The PDK used here is IHP SG13G2 with a modified .lib file: the timing, capacitance and power values were changed, while the .lef, .gds and wire RC files are unchanged. All results below are for the modified .lib, and differ from what the original PDK gives.

<file path="src/rtl/xlr8_pwr_seq.sv">
// xlr8_pwr_seq - peripheral clock-gating sequencer on clk_cpu.
// Software writes a target gating mask; peripherals are then gated or
// ungated one at a time through a stop_req/stop_ack handshake.
// Optional build macro XLR8_PWRSEQ_TIMEOUT_EN: forces gating after
// ACK_TIMEOUT request cycles without acknowledge and sets a sticky tmo flag.
module xlr8_pwr_seq #(
   parameter logic [7:0] CTRL_ADDR   = 8'h00,
   parameter logic [7:0] STAT_ADDR   = 8'h01,
   parameter int         NUM_PERIPH  = 6,
   parameter int         ACK_TIMEOUT = 255,
   parameter int         WAKE_CYCLES = 4
) (
   input  logic                  clk_cpu,
   input  logic                  core_rstn,
   input  logic [5:0]            adr,
   input  logic [7:0]            dbus_in,
   output logic [7:0]            dbus_out,
   input  logic                  iore,
   input  logic                  iowe,
   output logic                  io_out_en,
   input  logic [7:0]            ramadr,
   input  logic                  ramre,
   input  logic                  ramwe,
   input  logic                  dm_sel,
   output logic [NUM_PERIPH-1:0] stop_req,
   input  logic [NUM_PERIPH-1:0] stop_ack,
   output logic [NUM_PERIPH-1:0] clk_en,
   output logic                  busy
);

   typedef enum logic [1:0] {
      ST_IDLE = 2'd0,
      ST_REQ  = 2'd1,
      ST_GATE = 2'd2,
      ST_WAKE = 2'd3
   } state_t;

   localparam logic [2:0] LAST_IDX  = 3'(NUM_PERIPH - 1);
   localparam logic [3:0] WAKE_LAST = 4'(WAKE_CYCLES - 1);
`ifdef XLR8_PWRSEQ_TIMEOUT_EN
   localparam logic [7:0] TMO_LAST  = 8'(ACK_TIMEOUT - 1);
`endif

   // Addresses at or above 8'h60 live in data memory space, below in I/O space.
   function automatic logic reg_hit(input logic [7:0] addr, input logic [5:0] io_a,
                                    input logic [7:0] ram_a, input logic io_strb,
                                    input logic ram_strb, input logic sel);
      logic hit;
      if (addr >= 8'h60) hit = sel & ram_strb & (ram_a == addr);
      else               hit = io_strb & (io_a == addr[5:0]);
      return hit;
   endfunction

   // Lowest mismatched index at or above start, wrapping; result is {found, idx}.
   function automatic logic [3:0] pick_next(input logic [NUM_PERIPH-1:0] diff,
                                            input logic [2:0] start);
      logic [3:0] res;
      logic [2:0] k3;
      int         k;
      res = 4'h0;
      for (int i = NUM_PERIPH - 1; i >= 0; i--) begin
         k = int'(start) + i;
         if (k >= NUM_PERIPH) k = k - NUM_PERIPH;
         else                 k = k;
         k3 = 3'(k);
         if (diff[k3]) res = {1'b1, k3};
         else          res = res;
      end
      return res;
   endfunction

   state_t                  state_r, state_nx_s;
   logic [2:0]              idx_r, idx_nx_s, ptr_r, ptr_nx_s;
   logic [NUM_PERIPH-1:0]   target_r, gated_r, gated_nx_s;
   logic [NUM_PERIPH-1:0]   stop_req_r, stop_req_nx_s, clk_en_r, clk_en_nx_s;
   logic [3:0]              wcnt_r, wcnt_nx_s;
   logic [3:0]              pick_s;
   logic                    ctrl_wr_s, ctrl_rd_s, stat_wr_s, stat_rd_s, tmo_s;
   logic [7:0]              ctrl_img_s, stat_img_s;
   logic                    unused_s;
`ifdef XLR8_PWRSEQ_TIMEOUT_EN
   logic [7:0]              tcnt_r, tcnt_nx_s;
   logic                    tmo_r, tmo_set_s;
`endif

   assign ctrl_wr_s = reg_hit(CTRL_ADDR, adr, ramadr, iowe, ramwe, dm_sel);
   assign ctrl_rd_s = reg_hit(CTRL_ADDR, adr, ramadr, iore, ramre, dm_sel);
   assign stat_wr_s = reg_hit(STAT_ADDR, adr, ramadr, iowe, ramwe, dm_sel);
   assign stat_rd_s = reg_hit(STAT_ADDR, adr, ramadr, iore, ramre, dm_sel);
   assign pick_s    = pick_next(target_r ^ gated_r, ptr_r);
   assign unused_s  = ^{dbus_in[7:NUM_PERIPH], stat_wr_s, (ACK_TIMEOUT > 0)};

   // Target mask register: a software write is accepted in every FSM state
   always_ff @(posedge clk_cpu or negedge core_rstn) begin
      if (!core_rstn)     target_r <= {NUM_PERIPH{1'b0}};
      else if (ctrl_wr_s) target_r <= dbus_in[NUM_PERIPH-1:0];
      else                target_r <= target_r;
   end

`ifdef XLR8_PWRSEQ_TIMEOUT_EN
   // Sticky timeout flag: set by a forced gate, cleared by writing 1 to bit 6
   always_ff @(posedge clk_cpu or negedge core_rstn) begin
      if (!core_rstn)                   tmo_r <= 1'b0;
      else if (tmo_set_s)               tmo_r <= 1'b1;
      else if (stat_wr_s && dbus_in[6]) tmo_r <= 1'b0;
      else                              tmo_r <= tmo_r;
   end

   // Request-state acknowledge timeout counter
   always_ff @(posedge clk_cpu or negedge core_rstn) begin
      if (!core_rstn) tcnt_r <= 8'd0;
      else            tcnt_r <= tcnt_nx_s;
   end
   assign tmo_s = tmo_r;
`else
   assign tmo_s = 1'b0;
`endif

   // FSM state and per-peripheral enable/request/gated registers
   always_ff @(posedge clk_cpu or negedge core_rstn) begin
      if (!core_rstn) begin
         state_r    <= ST_IDLE;
         idx_r      <= 3'd0;
         ptr_r      <= 3'd0;
         gated_r    <= {NUM_PERIPH{1'b0}};
         stop_req_r <= {NUM_PERIPH{1'b0}};
         clk_en_r   <= {NUM_PERIPH{1'b1}};
         wcnt_r     <= 4'd0;
      end else begin
         state_r    <= state_nx_s;
         idx_r      <= idx_nx_s;
         ptr_r      <= ptr_nx_s;
         gated_r    <= gated_nx_s;
         stop_req_r <= stop_req_nx_s;
         clk_en_r   <= clk_en_nx_s;
         wcnt_r     <= wcnt_nx_s;
      end
   end

   // Next state: pick one peripheral, handshake it, then gate or wake it
   always_comb begin
      state_nx_s    = state_r;
      idx_nx_s      = idx_r;
      ptr_nx_s      = ptr_r;
      gated_nx_s    = gated_r;
      stop_req_nx_s = stop_req_r;
      clk_en_nx_s   = clk_en_r;
      wcnt_nx_s     = wcnt_r;
`ifdef XLR8_PWRSEQ_TIMEOUT_EN
      tcnt_nx_s     = tcnt_r;
      tmo_set_s     = 1'b0;
`endif
      case (state_r)
         ST_IDLE: begin
            if (pick_s[3]) begin
               idx_nx_s = pick_s[2:0];
               if (pick_s[2:0] == LAST_IDX) ptr_nx_s = 3'd0;
               else                         ptr_nx_s = pick_s[2:0] + 3'd1;
               if (target_r[pick_s[2:0]]) begin
                  state_nx_s                 = ST_REQ;
                  stop_req_nx_s[pick_s[2:0]] = 1'b1;
`ifdef XLR8_PWRSEQ_TIMEOUT_EN
                  tcnt_nx_s                  = 8'd0;
`endif
               end else begin
                  state_nx_s               = ST_WAKE;
                  clk_en_nx_s[pick_s[2:0]] = 1'b1;
                  wcnt_nx_s                = 4'd0;
               end
            end else begin
               state_nx_s = ST_IDLE;
            end
         end
         ST_REQ: begin
            // An abort beats a same-cycle acknowledge
            if (!target_r[idx_r]) begin
               stop_req_nx_s[idx_r] = 1'b0;
               state_nx_s           = ST_IDLE;
            end else if (stop_ack[idx_r]) begin
               state_nx_s = ST_GATE;
`ifdef XLR8_PWRSEQ_TIMEOUT_EN
            end else if (tcnt_r == TMO_LAST) begin
               state_nx_s = ST_GATE;
               tmo_set_s  = 1'b1;
            end else begin
               tcnt_nx_s = tcnt_r + 8'd1;
`else
            end else begin
               state_nx_s = ST_REQ;
`endif
            end
         end
         ST_GATE: begin
            clk_en_nx_s[idx_r] = 1'b0;
            gated_nx_s[idx_r]  = 1'b1;
            state_nx_s         = ST_IDLE;
         end
         ST_WAKE: begin
            if (wcnt_r == WAKE_LAST) begin
               stop_req_nx_s[idx_r] = 1'b0;
               gated_nx_s[idx_r]    = 1'b0;
               state_nx_s           = ST_IDLE;
            end else begin
               wcnt_nx_s = wcnt_r + 4'd1;
            end
         end
         default: state_nx_s = ST_IDLE;
      endcase
   end

   // Register read-back images; unused bits read 0
   always_comb begin
      ctrl_img_s                   = 8'h00;
      ctrl_img_s[NUM_PERIPH-1:0]   = target_r;
      stat_img_s                   = 8'h00;
      stat_img_s[NUM_PERIPH-1:0]   = gated_r;
      stat_img_s[6]                = tmo_s;
      stat_img_s[7]                = busy;
   end

   // Combinational read data multiplexer
   always_comb begin
      if (ctrl_rd_s)      dbus_out = ctrl_img_s;
      else if (stat_rd_s) dbus_out = stat_img_s;
      else                dbus_out = 8'h00;
   end

   assign io_out_en = ctrl_rd_s | stat_rd_s;
   assign stop_req  = stop_req_r;
   assign clk_en    = clk_en_r;
   assign busy      = (state_r != ST_IDLE);

endmodule
</file>
<file path="config.mk">
export PLATFORM = ihp-sg13g2
export DESIGN_NAME = xlr8_pwr_seq
export DESIGN_NICKNAME = d
export VERILOG_FILES = /design/src/rtl/xlr8_pwr_seq.sv
export SDC_FILE = /design/constraint.sdc
export NUM_CORES = 1
export LEC_CHECK = 0
export BUFFER_PORTS_ARGS = -buffer_cell sg13g2_buf_2
export CAP_MARGIN = 20
export CORE_ASPECT_RATIO = 1.75
export CORE_MARGIN = 20
export CORE_UTILIZATION = 60
export CTS_BUF_LIST = sg13g2_buf_8
export CTS_CLUSTER_DIAMETER = 80
export DETAILED_ROUTE_END_ITERATION = 8
export LIB_FILES = /design/modified/sg13g2_stdcell_typ_1p20V_25C.lib
export PLACE_DENSITY = 0.84
export SYNTH_ARGS = -nofsm -noshare
export SYNTH_HDL_FRONTEND = slang
export SYNTH_SLANG_ARGS = --single-unit
</file>
<file path="constraint.sdc">
create_clock -name clk_cpu -period 3.16 [get_ports clk_cpu]
set_input_delay 0.316 -clock clk_cpu [delete_from_list [all_inputs] [get_ports clk_cpu]]
set_output_delay 0.316 -clock clk_cpu [all_outputs]
set_load 0.1 [all_outputs]
</file>
<file path="ihp-sg13g2_excerpts/config.mk">
# Excerpt of ihp-sg13g2/config.mk
# The design's config.mk overrides what is set with ?=.
export DONT_USE_CELLS += \
sg13g2_lgcp_1 \
sg13g2_sighold \
sg13g2_slgcp_1 \
sg13g2_dfrbp_2
export CORE_MARGIN ?= 17.5
export PLACE_DENSITY ?= 0.65
export MIN_ROUTING_LAYER    ?= Metal2
export MAX_ROUTING_LAYER    ?= Metal5
</file>
<file path="ihp-sg13g2_excerpts/tech.lef">
# Excerpt of ihp-sg13g2/lef/sg13g2_tech.lef
LAYER Metal2
  TYPE ROUTING ;
  DIRECTION VERTICAL ;
  PITCH 0.48 ;
  WIDTH 0.20 ;
END Metal2
LAYER Metal3
  TYPE ROUTING ;
  DIRECTION HORIZONTAL ;
  PITCH 0.42 ;
  WIDTH 0.20 ;
END Metal3
LAYER Metal4
  TYPE ROUTING ;
  DIRECTION VERTICAL ;
  PITCH 0.48 ;
  WIDTH 0.20 ;
END Metal4
LAYER Metal5
  TYPE ROUTING ;
  DIRECTION HORIZONTAL ;
  PITCH 0.42 ;
  WIDTH 0.20 ;
END Metal5
# Excerpt of ihp-sg13g2/lef/sg13g2_stdcell.lef
SITE CoreSite
  CLASS CORE ;
  SIZE 0.48 BY 3.78 ;
END CoreSite
</file>
<file path="ihp-sg13g2_excerpts/setRC.tcl">
# Excerpt of ihp-sg13g2/setRC.tcl
# Resistance in kohm and capacitance in pF, per um of wire. Final timing uses extracted values instead.
set_layer_rc -layer Metal2 -resistance 2.53519E-03 -capacitance 1.69121E-04
set_layer_rc -layer Metal3 -resistance 1.54329E-03 -capacitance 1.82832E-04
set_layer_rc -layer Metal4 -resistance 6.31424E-04 -capacitance 1.66454E-04
set_layer_rc -layer Metal5 -resistance 6.84051E-04 -capacitance 8.57431E-05
set_wire_rc -signal -resistance 2.07259E-03 -capacitance 1.73072E-04
set_wire_rc -clock -resistance 2.48603E-03 -capacitance 1.44812E-04
</file>
<file path="ihp-sg13g2_excerpts/modified/cells.lib">
/* modified .lib (not the original values) */
/* Excerpt of the modified library that the flow read. It holds, for a selection of cell families,
   the type with the most instances after synthesis of run 1. Some cells of the worst setup path
   after synthesis of run 1 are included. Some of that path's arcs have their delay table, with only
   the index points near the path's slews and loads. Further tables are examples, with their first
   few index points only. Other cells, attributes and tables are omitted. */
/* /design/modified/sg13g2_stdcell_typ_1p20V_25C.lib (modified) */
library (sg13g2_stdcell_typ_1p20V_25C) {
  delay_model : table_lookup;
  capacitive_load_unit (1,pf);
  leakage_power_unit : "1pW";
  time_unit : "1ns";
  voltage_unit : "1V";
  nom_voltage : 1.2;
  power_lut_template (POWER_7x7ds1) {
    variable_1 : input_transition_time;
    variable_2 : total_output_net_capacitance;
  }
  lu_table_template (TIMING_DELAY_7x7ds1) {
    variable_1 : input_net_transition;
    variable_2 : total_output_net_capacitance;
  }
  power_lut_template (passive_POWER_7x1ds1) {
    variable_1 : input_transition_time;
  }
  cell (sg13g2_a21oi_1) {
    area : 9.072;
    cell_leakage_power : 66.3967;
    pin (Y) {
      direction : "output";
      function : "!((A1*A2)+B1)";
      max_capacitance : 0.3;
      timing () {
        related_pin : "A1";
        timing_sense : negative_unate;
        timing_type : combinational;
        cell_rise (TIMING_DELAY_7x7ds1) {
          index_1 ("0.0186, 0.0966");
          index_2 ("0.001, 0.0234, 0.039");
          values ( \
            "0.0267388, 0.101861, 0.15318", \
            "0.0414092, 0.120362, 0.171923" \
          );
        }
      }
    }
    pin (A1) {
      direction : "input";
      capacitance : 0.00301392;
    }
    pin (A2) {
      direction : "input";
      capacitance : 0.00304949;
    }
    pin (B1) {
      direction : "input";
      capacitance : 0.00287829;
    }
  }
  cell (sg13g2_and2_1) {
    area : 9.072;
    cell_leakage_power : 90.8226;
    pin (X) {
      direction : "output";
      function : "(A*B)";
      max_capacitance : 0.3;
    }
    pin (A) {
      direction : "input";
      capacitance : 0.0020849;
    }
    pin (B) {
      direction : "input";
      capacitance : 0.00207962;
    }
  }
  cell (sg13g2_and3_1) {
    area : 12.7008;
    pin (X) {
      direction : "output";
      function : "(A*B*C)";
      max_capacitance : 0.3;
      timing () {
        related_pin : "B";
        timing_sense : positive_unate;
        timing_type : combinational;
        cell_rise (TIMING_DELAY_7x7ds1) {
          index_1 ("0.0966, 0.174, 0.3294");
          index_2 ("0.0648, 0.108, 0.18");
          values ( \
            "0.24787, 0.339833, 0.493069", \
            "0.266919, 0.359117, 0.512306", \
            "0.295479, 0.387608, 0.540414" \
          );
        }
      }
    }
    pin (A) {
      direction : "input";
      capacitance : 0.00207929;
    }
    pin (B) {
      direction : "input";
      capacitance : 0.00206182;
    }
    pin (C) {
      direction : "input";
      capacitance : 0.00206843;
    }
  }
  cell (sg13g2_buf_1) {
    area : 7.2576;
    cell_leakage_power : 78.3251;
    pin (X) {
      direction : "output";
      function : "A";
      max_capacitance : 0.3;
      timing () {
        related_pin : "A";
        timing_sense : positive_unate;
        timing_type : combinational;
        cell_rise (TIMING_DELAY_7x7ds1) {
          index_1 ("0.0186, 0.0966");
          index_2 ("0.001, 0.0234, 0.039");
          values ( \
            "0.0427428, 0.0991709, 0.136646", \
            "0.0713579, 0.128336, 0.165872" \
          );
        }
      }
    }
    pin (A) {
      direction : "input";
      capacitance : 0.00187861;
    }
  }
  cell (sg13g2_dfrbpq_1) {
    area : 48.9888;
    cell_leakage_power : 183.786;
    pin (Q) {
      direction : "output";
      function : "IQ";
      max_capacitance : 0.3;
      timing () {
        related_pin : "CLK";
        timing_sense : non_unate;
        timing_type : rising_edge;
        cell_rise (TIMING_DELAY_7x7ds1) {
          index_1 ("0.0186, 0.0966, 0.174");
          index_2 ("0.001, 0.0234");
          values ( \
            "0.101603, 0.144011", \
            "0.126024, 0.168806", \
            "0.142709, 0.185413" \
          );
        }
      }
    }
    pin (CLK) {
      direction : "input";
      capacitance : 0.00240962;
      internal_power () {
        rise_power (passive_POWER_7x1ds1) {
          index_1 ("0.0186, 0.0966");
          values ( \
            "0.0117096, 0.0113001" \
          );
        }
      }
    }
    pin (D) {
      direction : "input";
      capacitance : 0.00123507;
    }
    pin (RESET_B) {
      direction : "input";
      capacitance : 0.00442539;
    }
    ff (IQ,IQN) {
      clear : "RESET_B'";
      clocked_on : "CLK";
      next_state : "D";
    }
  }
  cell (sg13g2_inv_1) {
    area : 5.4432;
    cell_leakage_power : 38.432;
    pin (Y) {
      direction : "output";
      function : "!(A)";
      max_capacitance : 0.3;
      timing () {
        related_pin : "A";
        timing_sense : negative_unate;
        timing_type : combinational;
        cell_rise (TIMING_DELAY_7x7ds1) {
          index_1 ("0.0966, 0.174");
          index_2 ("0.039, 0.0648, 0.108, 0.18");
          values ( \
            "0.105129, 0.14881, 0.221703, 0.343764", \
            "0.128855, 0.174431, 0.247572, 0.369001" \
          );
        }
      }
    }
    pin (A) {
      direction : "input";
      capacitance : 0.00321154;
    }
  }
  cell (sg13g2_mux2_1) {
    area : 18.144;
    cell_leakage_power : 91.1454;
    pin (X) {
      direction : "output";
      function : "(!S*A0)+(S*A1)";
      max_capacitance : 0.3;
      timing () {
        related_pin : "A0";
        timing_sense : positive_unate;
        timing_type : combinational;
        cell_rise (TIMING_DELAY_7x7ds1) {
          index_1 ("0.0186, 0.0966, 0.174");
          index_2 ("0.001, 0.0234, 0.039");
          values ( \
            "0.0412141, 0.0780547, 0.101211", \
            "0.0597405, 0.0967547, 0.119962", \
            "0.0723476, 0.109828, 0.133109" \
          );
        }
      }
      internal_power () {
        related_pin : "S";
        rise_power (POWER_7x7ds1) {
          index_1 ("0.0186, 0.0966, 0.174");
          index_2 ("0.001, 0.0234, 0.039");
          values ( \
            "0.00971214, 0.0101194, 0.0101488", \
            "0.00961441, 0.010001, 0.0100635", \
            "0.00958103, 0.00989186, 0.00995777" \
          );
        }
      }
    }
    pin (A0) {
      direction : "input";
      capacitance : 0.00311422;
    }
    pin (A1) {
      direction : "input";
      capacitance : 0.00323076;
    }
    pin (S) {
      direction : "input";
      capacitance : 0.00565635;
    }
  }
  cell (sg13g2_nand2_1) {
    area : 7.2576;
    cell_leakage_power : 34.1232;
    pin (Y) {
      direction : "output";
      function : "!(A*B)";
      max_capacitance : 0.3;
      timing () {
        related_pin : "B";
        timing_sense : negative_unate;
        timing_type : combinational;
        cell_fall (TIMING_DELAY_7x7ds1) {
          index_1 ("0.0186, 0.0966, 0.174");
          index_2 ("0.001, 0.0234, 0.039, 0.0648");
          values ( \
            "0.0347103, 0.126893, 0.18994, 0.294147", \
            "0.0590975, 0.163409, 0.227233, 0.331697", \
            "0.0732315, 0.194395, 0.261362, 0.367259" \
          );
        }
      }
    }
    pin (A) {
      direction : "input";
      capacitance : 0.00251076;
    }
    pin (B) {
      direction : "input";
      capacitance : 0.00259096;
    }
  }
  cell (sg13g2_nor2_1) {
    area : 7.2576;
    cell_leakage_power : 58.8757;
    pin (Y) {
      direction : "output";
      function : "!(A+B)";
      max_capacitance : 0.3;
    }
    pin (A) {
      direction : "input";
      capacitance : 0.0035576;
    }
    pin (B) {
      direction : "input";
      capacitance : 0.0034153;
    }
  }
  cell (sg13g2_nor2b_1) {
    area : 9.072;
    pin (Y) {
      direction : "output";
      function : "!(A+!B_N)";
      max_capacitance : 0.3;
      timing () {
        related_pin : "B_N";
        timing_sense : positive_unate;
        timing_type : combinational;
        cell_rise (TIMING_DELAY_7x7ds1) {
          index_1 ("0.0186, 0.0966, 0.174");
          index_2 ("0.001, 0.0234, 0.039");
          values ( \
            "0.0481667, 0.136143, 0.196306", \
            "0.0706374, 0.15878, 0.219128", \
            "0.0850826, 0.173346, 0.233672" \
          );
        }
      }
    }
    pin (A) {
      direction : "input";
      capacitance : 0.00342047;
    }
    pin (B_N) {
      direction : "input";
      capacitance : 0.00265114;
    }
  }
  cell (sg13g2_nor4_1) {
    area : 10.8864;
    pin (Y) {
      direction : "output";
      function : "!(A+B+C+D)";
      max_capacitance : 0.3;
      timing () {
        related_pin : "A";
        timing_sense : negative_unate;
        timing_type : combinational;
        cell_rise (TIMING_DELAY_7x7ds1) {
          index_1 ("0.0186, 0.0966, 0.174");
          index_2 ("0.001, 0.0234");
          values ( \
            "0.0776329, 0.256343", \
            "0.0945779, 0.273811", \
            "0.105868, 0.286748" \
          );
        }
      }
    }
    pin (A) {
      direction : "input";
      capacitance : 0.0034945;
    }
    pin (B) {
      direction : "input";
      capacitance : 0.00351351;
    }
    pin (C) {
      direction : "input";
      capacitance : 0.00347763;
    }
    pin (D) {
      direction : "input";
      capacitance : 0.00331413;
    }
  }
  cell (sg13g2_o21ai_1) {
    area : 9.072;
    cell_leakage_power : 88.648;
    pin (Y) {
      direction : "output";
      function : "!((A1+A2)*B1)";
      max_capacitance : 0.3;
      timing () {
        related_pin : "A1";
        timing_sense : negative_unate;
        timing_type : combinational;
        cell_rise (TIMING_DELAY_7x7ds1) {
          index_1 ("0.0186, 0.0966, 0.174");
          index_2 ("0.001, 0.0234");
          values ( \
            "0.0648363, 0.216918", \
            "0.0924879, 0.248351", \
            "0.110467, 0.275252" \
          );
        }
      }
      internal_power () {
        related_pin : "B1";
        rise_power (POWER_7x7ds1) {
          index_1 ("0.0186, 0.0966");
          index_2 ("0.001, 0.0234");
          values ( \
            "0.00203685, 0.00265452", \
            "0.00185239, 0.00237064" \
          );
        }
      }
    }
    pin (A1) {
      direction : "input";
      capacitance : 0.00293325;
    }
    pin (A2) {
      direction : "input";
      capacitance : 0.00290632;
    }
    pin (B1) {
      direction : "input";
      capacitance : 0.00279238;
    }
  }
  cell (sg13g2_or2_1) {
    area : 9.072;
    cell_leakage_power : 42.5112;
    pin (X) {
      direction : "output";
      function : "(A+B)";
      max_capacitance : 0.3;
      timing () {
        related_pin : "A";
        timing_sense : positive_unate;
        timing_type : combinational;
        cell_rise (TIMING_DELAY_7x7ds1) {
          index_1 ("0.0186, 0.0966, 0.174");
          index_2 ("0.001, 0.0234");
          values ( \
            "0.038893, 0.0844153", \
            "0.064536, 0.110419", \
            "0.0810729, 0.127556" \
          );
        }
      }
    }
    pin (A) {
      direction : "input";
      capacitance : 0.00237;
    }
    pin (B) {
      direction : "input";
      capacitance : 0.00220524;
    }
  }
  cell (sg13g2_tielo) {
    area : 7.2576;
    cell_leakage_power : 26.6101;
    pin (L_LO) {
      direction : "output";
      function : "0";
    }
  }
  cell (sg13g2_xnor2_1) {
    area : 14.5152;
    cell_leakage_power : 114.913;
    pin (Y) {
      direction : "output";
      function : "!(A^B)";
      max_capacitance : 0.3;
      timing () {
        related_pin : "A";
        timing_sense : non_unate;
        timing_type : combinational;
        cell_rise (TIMING_DELAY_7x7ds1) {
          index_1 ("0.0186, 0.0966");
          index_2 ("0.001, 0.0234");
          values ( \
            "0.0320937, 0.109985", \
            "0.0483433, 0.128964" \
          );
        }
      }
    }
    pin (A) {
      direction : "input";
      capacitance : 0.00511583;
    }
    pin (B) {
      direction : "input";
      capacitance : 0.00463036;
    }
  }
}
</file>
Results with the modified .lib:
* Cells and area after synthesis of run 1, for the excerpt's cell types
** Instances and area
- o21ai_1 :: count 37, total area 335.7 um^2
- dfrbpq_1 :: count 36, total area 1763.6 um^2
- nand2_1 :: count 31, total area 225.0 um^2
- nor2_1 :: count 25, total area 181.4 um^2
- a21oi_1 :: count 24, total area 217.7 um^2
- inv_1 :: count 20, total area 108.9 um^2
- and2_1 :: count 16, total area 145.2 um^2
- nor2b_1 :: count 15, total area 136.1 um^2
- mux2_1 :: count 13, total area 235.9 um^2
- buf_1 :: count 9, total area 65.3 um^2
- xnor2_1 :: count 8, total area 116.1 um^2
- or2_1 :: count 6, total area 54.4 um^2
- and3_1 :: count 4, total area 50.8 um^2
- nor4_1 :: count 4, total area 43.5 um^2
- tielo :: count 1, total area 7.3 um^2
- other types (18) :: count 105, total area 1307.6 um^2
- all cells :: count 354, total area 4994.5 um^2

* Slew, load and delay along the worst setup path after synthesis of run 1
Ideal clock, no wire load.
** Launch
- Path kind :: input to output
- Input arrival :: 0.3160 ns
** Arc by arc
- nor4_1 :: pins A->Y, edge in and out fall->rise, slew at the input 0.0000 ns, fanout 1, load capacitance 0.0027 pF, cell delay 0.0870 ns
- nor2b_1 :: pins B_N->Y, edge in and out rise->rise, slew at the input 0.0722 ns, fanout 2, load capacitance 0.0048 pF, cell delay 0.0785 ns
- nand2_1 :: pins B->Y, edge in and out rise->fall, slew at the input 0.0393 ns, fanout 7, load capacitance 0.0247 pF, cell delay 0.1419 ns
- inv_1 :: pins A->Y, edge in and out fall->rise, slew at the input 0.1465 ns, fanout 2, load capacitance 0.1021 pF, cell delay 0.2284 ns
- and3_1 :: pins B->X, edge in and out rise->rise, slew at the input 0.2559 ns, fanout 1, load capacitance 0.1000 pF, cell delay 0.3571 ns
** At the end point
- Arrival :: 1.2088 ns
- Data required time :: 2.8440 ns
- Slack :: 1.6352 ns

Results with the modified .lib:
==> impl_metrics.json, run 1 <==
{
  "cts_inserted_buffers": 9,
  "hold_path_class": "reg -> reg",
  "period_needed_ps": 1640,
  "endpoint_kind": "flip-flop",
  "gp_congestion": 0.504,
  "synth.cells.most_frequent": "37 x sg13g2_o21ai_1, 36 x sg13g2_dfrbpq_1, 31 x sg13g2_nand2_1, 25 x sg13g2_nor2_1, 24 x sg13g2_a21oi_1",
  "synth.yosys.warnings": 1,
  "finalCritPeriodShare_pct": 52.0,
  "finalSetupViolations": 0,
  "path_clk_slew_ps": 20,
  "finalClockSkew_ps": 1.70,
  "synth_compound_area_share_pct": 19.2,
  "slew_violations": 0,
  "yosysTopAreaCell": "sg13g2_dfrbpq_1",
  "timing.slew.headroom_pct": 89.1,
  "netlist_area_um2": 5000,
  "clkLatencyLatePin_ps": 140,
  "fillers": 411,
  "initialDrtViolationCount": 299,
  "synth_unique_cells": 33,
  "ant_nets": 0,
  "buffer_ports.inserted": 42,
  "vias": 2858,
  "fp.coreArea_um2": 8040,
  "finalNonFillerCells": 410,
  "synth_xor_xnor_area_share_pct": 4.07,
  "ctsHoldBuffers": 0,
  "dp_hpwl_mm": 9.08,
  "timing.final.hold_violations": 0,
  "synth.net_count": 389,
  "crit_arrival_ps": 1690,
  "timing.critical_path.slowest_stage_cell": "sg13g2_nand2b_1",
  "vdd_ir_drop_max_mv": 10.1,
  "main_combinational_cell_family_by_area_after_synthesis": "simple AND/OR/NAND/NOR gates",
  "syn2layout_area_growth_pct": 10.9,
  "netlist_instances": 354,
  "power_leakage_uw": 0.0916,
  "achievable-frequency_mhz": 609,
  "drv.max_cap_violation_count": 0,
  "grt_remaining_overflow": 0,
  "antenna_found_initial": 0,
  "cts_tree": "done",
  "grt_pass1_vias": 2523,
  "die_area_um2": 17500,
  "slowest_delay_ps": 190,
  "synth-seq-area-share_pct": 35.3,
  "routed_vias_inst": 6.97,
  "critPathMaxFanout": 8,
  "ios": 57,
  "timing_worst_setup_path_type": "reg -> reg",
  "outcome": "finished, final reports clean",
  "synth.most_common_cell": "sg13g2_o21ai_1",
  "postCtsSetupRepairBufs": 0,
  "maximum_level_of_the_cts_h_tree": 3,
  "initial_utilization_pct": 62.1,
  "p_total_uw": 3140,
  "p_per_area_nw_per_um2": 568,
  "grt_pass1_wl_mm": 17.2,
  "antenna_cells": 0,
  "avgSynthCellArea_um2": 14.1,
  "grt_use_total_pct": 9.09,
  "cell_types_occupying_the_most_area_after_synthesis": "sg13g2_dfrbpq_1 35%, sg13g2_o21ai_1 6.7%, sg13g2_mux2_1 4.7%",
  "synth_top_flop_cell": "sg13g2_dfrbpq_1",
  "routed_wl_mm": 11.1,
  "ctsLongestPathBuffers": 2,
  "drt-wirelength-per-cell_um": 27.1,
  "max_fanout_violation_count": 0,
  "synth-simple-area-share_pct": 27.5,
  "placement_rows": 31,
  "n_tap_cell": 0,
  "post_synth_mux_area_share_pct": 7.01,
  "num-nets-final": 443,
  "post-synth-top-area-fraction_pct": 35.3,
  "final.hold.worst_slack_ps": 184,
  "totalNegativeSetupSlack_ps": 0,
  "unrepaired_setup_endpoints_after_global_routing": "no",
  "route.detailed.drc": 0,
  "timing.critical_path.buf_inv": 2,
  "clockRootBuffer": "sg13g2_buf_8",
  "synth.ff_latch_count": 36,
  "cell_class_contributing_the_biggest_share_of_worst_path_delay": "simple AND/OR/NAND/NOR gates",
  "die_height_um": 161,
  "setup.worst_path.start_class": "flip-flop",
  "timing_worst_slew_pin_value_ps": 274,
  "fraction_of_layout_cells_with_a_size_suffix_above_1_pct": 13.7,
  "detailedRoute.firstPassIterationCount": 4,
  "grt_start_max_net_pins": 9,
  "cp_cell_sequence": "buf_1, buf_1, nand2b_1, nor3_1, a221oi_1, nand3_1, a221oi_1, or2_1, mux2_1, a22oi_1, nand3_1",
  "number_of_cells_in_the_design_after_placement": 397,
  "number_of_sinks_driven_by_the_clock_tree": 36,
  "die_w_um": 109,
  "cts_resized": 0,
  "worstPathRequired_ps": 3210
}
[flip-flops by register name, summed over array words and instances (netlist names)]
name      cells
clk_en        6
target_r      6
state_r       2
ptr_r         3
gated_r       6
idx_r         3
stop_req      6
wcnt_r        4
[kinds of logic after synthesis]
logic type      after synthesis
buf+inv                      40
xor+xnor                     14
other cells                   1
compound gates               94
flops                        36
simple gates                153
mux                          16
[power breakdown]
| group | total [uW] | internal (uW) | switching (uW) |
|---|---|---|---|
| logic | 1790 | 651 | 1140 |
| clock network | 320 | 208 | 112 |
| registers | 1030 | 922 | 109 |
| total | 3140 | 1780 | 1360 |
[routing by layer]
layer | track usage (%) | up-vias | routed length (um)
Metal1 | - | 1387 | -
Metal2 | 29.4 | 1269 | 6200
Metal3 | 9.23 | 202 | 3490
Metal4 | 0.778 | 0 | 1440
Metal5 | 0 | - | 0
[area by class of cell]
class	instances	area (um^2)	share of cell area, %
clock buffer	9	212	3.83
inverter	20	109	1.97
multi-input combinational	277	2890	52.2
timing repair buffer	63	533	9.63
tie	1	7.26	0.131
clock inverter	4	21.8	0.393
sequential	36	1760	31.8
[worst min-delay path, cell delays in order, from the launching register on]
cell and delay [ps]:
sg13g2_dfrbpq_1 100, sg13g2_inv_1 30, sg13g2_a22oi_1 30
[stage by stage]
stage | util (%) | setup WS [ps] | cell area, um^2
2_1_floorplan | - | 1640 | 5000
3_3_place_gp | 65.9 | 1570 | 5300
3_5_place_dp | 65.9 | 1550 | 5300
4_1_cts | 68.8 | 1540 | 5540
5_1_grt | 68.8 | 1390 | 5540
6_report | 68.8 | 1520 | 5540
[path summary, 6_finish.rpt]
kind / start / to / slack, ps / cells past startpoint
setup / recovery: ptr_r[1] / state_r[1] / 1520 / 11
hold / removal: clk_en[0] / clk_en[0] / 180 / 2
setup reg to reg: ptr_r[1] / state_r[1] / 1520 / 11
hold reg to reg: clk_en[0] / clk_en[0] / 180 / 2
max in group asynchronous: core_rstn / gated_r[4] / 2310 / 4
min in group asynchronous: core_rstn / stop_req[5] / 310 / 1
[layout by cell type, fill, tap and decap left out, types with 6 or more instances in the layout]
master            n
sg13g2_a21o_1     9
sg13g2_a21oi_1   24
sg13g2_a221oi_1   8
sg13g2_a22oi_1   15
sg13g2_and2_1    16
sg13g2_buf_1     21
sg13g2_buf_2     42
sg13g2_buf_8      9
sg13g2_dfrbpq_1  36
sg13g2_inv_1     24
sg13g2_mux2_1    13
sg13g2_nand2_1   31
sg13g2_nand2b_1  12
sg13g2_nand3_1   11
sg13g2_nand4_1    6
sg13g2_nor2_1    25
sg13g2_nor2b_1   15
sg13g2_nor3_1    14
sg13g2_o21ai_1   37
sg13g2_or2_1      6
sg13g2_xnor2_1    8
sg13g2_xor2_1     6
No activity file was read; power rests on OpenSTA's default activity.
==> run 2: changes to the inputs <==
ABC_AREA = 1   (was unset)
CORE_UTILIZATION = 52   (was 60)
PLACE_DENSITY = 0.77   (was 0.84)
clock period = 1.5 ns   (was 3.16 ns; I/O delays follow)
Results with the modified .lib:
==> impl_metrics.json, run 2 <==
{
  "netlist_instances": 377,
  "initialDrtViolationCount": 144,
  "grt_pass1_vias": 2335,
  "antenna_cells": 0,
  "most_common_cell_after_layout_fill_and_taps_aside": "sg13g2_inv_1",
  "n_tap_cell": 0,
  "synth_xor_xnor_area_share_pct": 2.83,
  "synth_top_flop_cell": "sg13g2_dfrbpq_1",
  "max_fanout_violation_count": 0,
  "route.detailed.drc": 0,
  "synth-simple-area-share_pct": 28.2,
  "worstPathRequired_ps": 1550,
  "path_clk_slew_ps": 20,
  "fraction_of_layout_cells_with_a_size_suffix_above_1_pct": 17.5,
  "vias": 2512,
  "timing_worst_slew_pin_value_ps": 285,
  "die_w_um": 111,
  "finalSetupViolations": 0,
  "die_height_um": 165,
  "ctsHoldBuffers": 0,
  "number_of_cells_in_the_design_after_placement": 426,
  "routed_wl_mm": 9.20,
  "slowest_delay_ps": 180,
  "synth.ff_latch_count": 36,
  "placement_rows": 32,
  "drv.max_cap_violation_count": 0,
  "ctsLongestPathBuffers": 2,
  "dp_hpwl_mm": 7.59,
  "finalCritPeriodShare_pct": 90.4,
  "buffer_ports.inserted": 42,
  "yosysTopAreaCell": "sg13g2_dfrbpq_1",
  "most-common-layout-cells": "92 x sg13g2_inv_1, 72 x sg13g2_nor2_1, 42 x sg13g2_buf_2",
  "unrepaired_setup_endpoints_after_global_routing": "no",
  "syn2layout_area_growth_pct": 13.8,
  "slew_violations": 0,
  "synth.net_count": 412,
  "setup.worst_path.start_class": "flip-flop",
  "synth-seq-area-share_pct": 38.2,
  "post-synth-top-area-fraction_pct": 38.2,
  "grt_use_total_pct": 7.29,
  "endpoint_kind": "flip-flop",
  "main_combinational_cell_family_by_area_after_synthesis": "simple AND/OR/NAND/NOR gates",
  "critPathMaxFanout": 8,
  "detailedRoute.firstPassIterationCount": 4,
  "synth.cells.most_frequent": "88 x sg13g2_inv_1, 72 x sg13g2_nor2_1, 36 x sg13g2_dfrbpq_1, 31 x sg13g2_a21oi_1, 30 x sg13g2_a22oi_1",
  "post_synth_mux_area_share_pct": 1.57,
  "num-nets-final": 472,
  "clkLatencyLatePin_ps": 130,
  "synth_unique_cells": 28,
  "cts_tree": "done",
  "clockRootBuffer": "sg13g2_buf_8",
  "timing.final.hold_violations": 0,
  "ant_nets": 0,
  "synth_compound_area_share_pct": 16.1,
  "maximum_level_of_the_cts_h_tree": 3,
  "fp.coreArea_um2": 8590,
  "number_of_sinks_driven_by_the_clock_tree": 36,
  "crit_arrival_ps": 1410,
  "finalClockSkew_ps": 1.44,
  "cell_types_occupying_the_most_area_after_synthesis": "sg13g2_dfrbpq_1 38%, sg13g2_nor2_1 11%, sg13g2_inv_1 10%",
  "timing.critical_path.slowest_stage_cell": "sg13g2_dfrbpq_1",
  "avgSynthCellArea_um2": 12.2,
  "totalNegativeSetupSlack_ps": 0,
  "period_needed_ps": 1360,
  "wl_metal2_mm": 5.50,
  "timing.slew.headroom_pct": 88.6,
  "cp_cell_sequence": "nand3_1, inv_1, nor2_2, nand2_2, a22oi_1, nor2_2, nand2_2, nor2_2, nor2_1, a21oi_2, nand2_1, a22oi_1, inv_1, a21oi_2, nand2_2, nor3_2, a22oi_1",
  "grt_pass1_wl_mm": 14.6,
  "wl_metal4_um": 464,
  "postCtsSetupRepairBufs": 0,
  "grt_remaining_overflow": 0,
  "cts_inserted_buffers": 9,
  "finalNonFillerCells": 439,
  "outcome": "finished, final reports clean",
  "drt-wirelength-per-cell_um": 21.0,
  "synth.yosys.warnings": 1,
  "ios": 57,
  "routed_vias_inst": 5.72,
  "netlist_area_um2": 4610,
  "grt_start_max_net_pins": 9,
  "hold_path_class": "in -> reg",
  "cts_resized": 0,
  "initial_utilization_pct": 53.7,
  "die_area_um2": 18300,
  "metal3_length_mm": 3.24,
  "synth.most_common_cell": "sg13g2_inv_1",
  "antenna_found_initial": 0,
  "gp_congestion": 0.494,
  "timing_worst_setup_path_type": "reg -> reg",
  "achievable-frequency_mhz": 737
}
run 2: final timing paths:
path                                  from  slack (ps)  depth (start not counted)          end
worst min-delay path            dbus_in[4]         130                          3  target_r[4]
min in group asynchronous        core_rstn         180                          1  stop_req[5]
worst max-delay path              ptr_r[0]         140                         17    clk_en[0]
worst max register to register    ptr_r[0]         140                         17    clk_en[0]
max in group asynchronous        core_rstn        1090                          2  target_r[3]
worst min register to register   clk_en[3]         180                          2    clk_en[3]
run 2: kinds of logic (layout without fill, tap and decap cells):
group	Yosys count	after routing
AO/OA/AOI/OAI	71	71
XOR/XNOR	9	9
buffers and inverters	98	160
flip-flops	36	36
multiplexers	4	4
other	1	1
AND/OR/NAND/NOR	158	158
run 2: area by class of cell:
class	instances	area (um^2)
timing repair buffer	56	483
sequential	36	1760
inverter	91	504
clock inverter	4	21.8
tie	1	7.26
fill	506	3340
multi-input combinational	242	2260
clock buffer	9	212
run 2: per-stage QoR:
stage                     setup slack (ps)  utilization, %  hold slack, ps  instance area, um^2
after floorplan                       27.1               -             180                 4620
after global placement                 183            58.4             175                 5020
after detailed placement               167            58.4             177                 5020
after CTS                              147            61.1             126                 5250
after global routing                  30.7            61.1             129                 5250
final                                  143            61.1             135                 5250
run 2: per-layer routing:
layer   part of all wire (%)  GRT usage [%]  vias up
Metal5                     0              0        -
Metal4                   5.0              0        0
Metal3                    35           8.98       69
Metal2                    60           22.1     1105
Metal1                     -              -     1338
run 2: critical path, delay by kind of cell (launching register included):
kind | cells | cell delay (ps)
simple gates | 10 | 710
compound gates | 5 | 310
flops | 1 | 180
buf+inv | 2 | 90
Power of run 2 is left out: the tool's default activity adds up to more than one toggle a clock period on the data nets, which glitch-free logic cannot reach.
==> run 3: changes to the inputs <==
CORE_UTILIZATION = 51   (was 52)
CTS_BUF_LIST = unset   (was sg13g2_buf_8)
GPL_TIMING_DRIVEN = 0   (was unset)
PLACE_DENSITY = 0.76   (was 0.77)
Results with the modified .lib:
==> impl_metrics.json, run 3 (synthesis results as in run 2) <==
{
  "die_w_um": 112,
  "setup.worst_path.start_class": "flip-flop",
  "grt_use_total_pct": 7.58,
  "cts_inserted_buffers": 9,
  "ios": 57,
  "die_height_um": 166,
  "routed_wl_mm": 9.65,
  "post-place-ws_ps": -17.4,
  "fraction_of_layout_cells_with_a_size_suffix_above_1_pct": 20.0,
  "number_of_sinks_driven_by_the_clock_tree": 36,
  "achievable-frequency_mhz": 718,
  "path_clk_slew_ps": 30,
  "ant_nets": 0,
  "period_needed_ps": 1390,
  "buffer_ports.inserted": 42,
  "reg2regPathDepth": 24,
  "setup.worst_path.start": "ptr_r[0]",
  "placement_rows": 32,
  "detailedRoute.firstPassIterationCount": 4,
  "drt-wirelength-per-cell_um": 21.2,
  "final_core_utilization_pct": 62.5,
  "timing.final.hold_violations": 0,
  "dp_hpwl_mm": 7.81,
  "vias": 2624,
  "timing.slew.headroom_pct": 86.2,
  "slew_violations": 0,
  "postLayoutSetupSlackWorst_ps": 107,
  "grt_start_max_net_pins": 9,
  "grt_pass1_wl_mm": 15.4,
  "finalCritPeriodShare_pct": 92.9,
  "critPathMaxFanout": 8,
  "gp_congestion": 0.479,
  "worstPathRequired_ps": 1600,
  "most_common_cell_after_layout_fill_and_taps_aside": "sg13g2_inv_1",
  "fp.coreArea_um2": 8650,
  "clkLatencyLatePin_ps": 180,
  "ctsHoldBuffers": 0,
  "grt_remaining_overflow": 0,
  "antenna_found_initial": 0,
  "initial_utilization_pct": 53.3,
  "finalClockSkew_ps": 5.09,
  "max_fanout_violation_count": 0,
  "slowest_delay_ps": 120,
  "timing_worst_slew_pin_value_ps": 345,
  "num-nets-final": 488,
  "routed_vias_inst": 5.77,
  "drv.max_cap_violation_count": 0,
  "hold-path-cell-count": 3,
  "timing.critical_path.buf_inv": 9,
  "timing_worst_setup_path_type": "reg -> reg",
  "finalSetupViolations": 0,
  "crit_path_frequent_cell": "sg13g2_inv_1",
  "n_tap_cell": 0,
  "endpoint_kind": "flip-flop",
  "syn2layout_area_growth_pct": 17.1,
  "cell_class_contributing_the_biggest_share_of_worst_path_delay": "simple AND/OR/NAND/NOR gates",
  "timing.critical_path.slowest_stage_cell": "sg13g2_dfrbpq_2",
  "ctsLongestPathBuffers": 2,
  "most-common-layout-cells": "88 x sg13g2_inv_1, 71 x sg13g2_nor2_1, 47 x sg13g2_buf_2",
  "timing.critical_path.depth": 24,
  "cts_tree": "done",
  "initialDrtViolationCount": 224,
  "maximum_level_of_the_cts_h_tree": 3,
  "antenna_cells": 0,
  "worstHoldStart": "dbus_in[3]",
  "route.detailed.drc": 0,
  "totalNegativeSetupSlack_ps": 0,
  "grt_pass1_vias": 2421,
  "cp_cell_sequence": "buf_16, buf_16, xor2_1, nor2_2, inv_1, nor2_1, inv_1, a21oi_1, nor2_1, a21oi_1, inv_1, a21oi_1, inv_1, a21oi_1, inv_1, a21oi_1, inv_1, a21oi_2, buf_2, nor2b_1, nand2_2, a22oi_1, nor3_1, nor2_1",
  "worstReg2RegStart": "ptr_r[0]",
  "hold_path_class": "in -> reg",
  "outcome": "finished, final reports clean",
  "die_area_um2": 18600,
  "clockRootBuffer": "sg13g2_buf_4",
  "crit_arrival_ps": 1500
}
-- run 3: cell count changes in the layout (fill, tap and decap cells not counted), moves of 3 or more --
cell,change
sg13g2_buf_1,+13
sg13g2_buf_2,+5
sg13g2_buf_4,+9
sg13g2_buf_8,-9
sg13g2_inv_1,-4
sg13g2_nand2_1,-3
sg13g2_nand2_2,+3
-- run 3: path summary, 6_finish.rpt --
path | endpoint | slack (ps)
max | stop_req[1] | 110
max in group asynchronous | clk_en[1] | 850
min reg2reg | clk_en[1] | 180
min in group asynchronous | ptr_r[0] | 230
max reg2reg | stop_req[1] | 110
min | target_r[3] | 90
-- run 3: cell type report --
cell class,count,area (um^2)
buffer,7,88.9
clock buffer,13,167
fill,507,3250
inverter,91,504
multi-input combinational,242,2280
sequential,36,1770
tie,1,7.26
timing repair buffer,65,588
-- run 3: metal layers --
metal / GRT usage, % / routed length [um] / vias to the layer above
Metal5: 0 / 0 / -
Metal4: 0.127 / 722 / 0
Metal3: 9.49 / 3360 / 117
Metal2: 22.2 / 5570 / 1132
Metal1: - / - / 1375
-- run 3: timing repair --
item,CTS,global route
resized for setup,1,10
setup buffers,1,11
pin swaps,1,12
endpoints found under the setup margin,12,17
-- run 3: worst min-delay path: stages --
cell and delay, ps:
sg13g2_buf_2 50, sg13g2_a21oi_1 40, sg13g2_inv_1 10
-- run 3: metrics by stage --
step | hold WS (ps) | cell area, um^2 | std cells
global placement | 177 | 5000 | 419
detailed placement | 176 | 5080 | 430
floorplan | 180 | 4620 | 377
finish | 85.3 | 5410 | 455
global route | 57.6 | 5410 | 455
CTS | 74.2 | 5260 | 444
Power of run 3 is left out for the same reason.
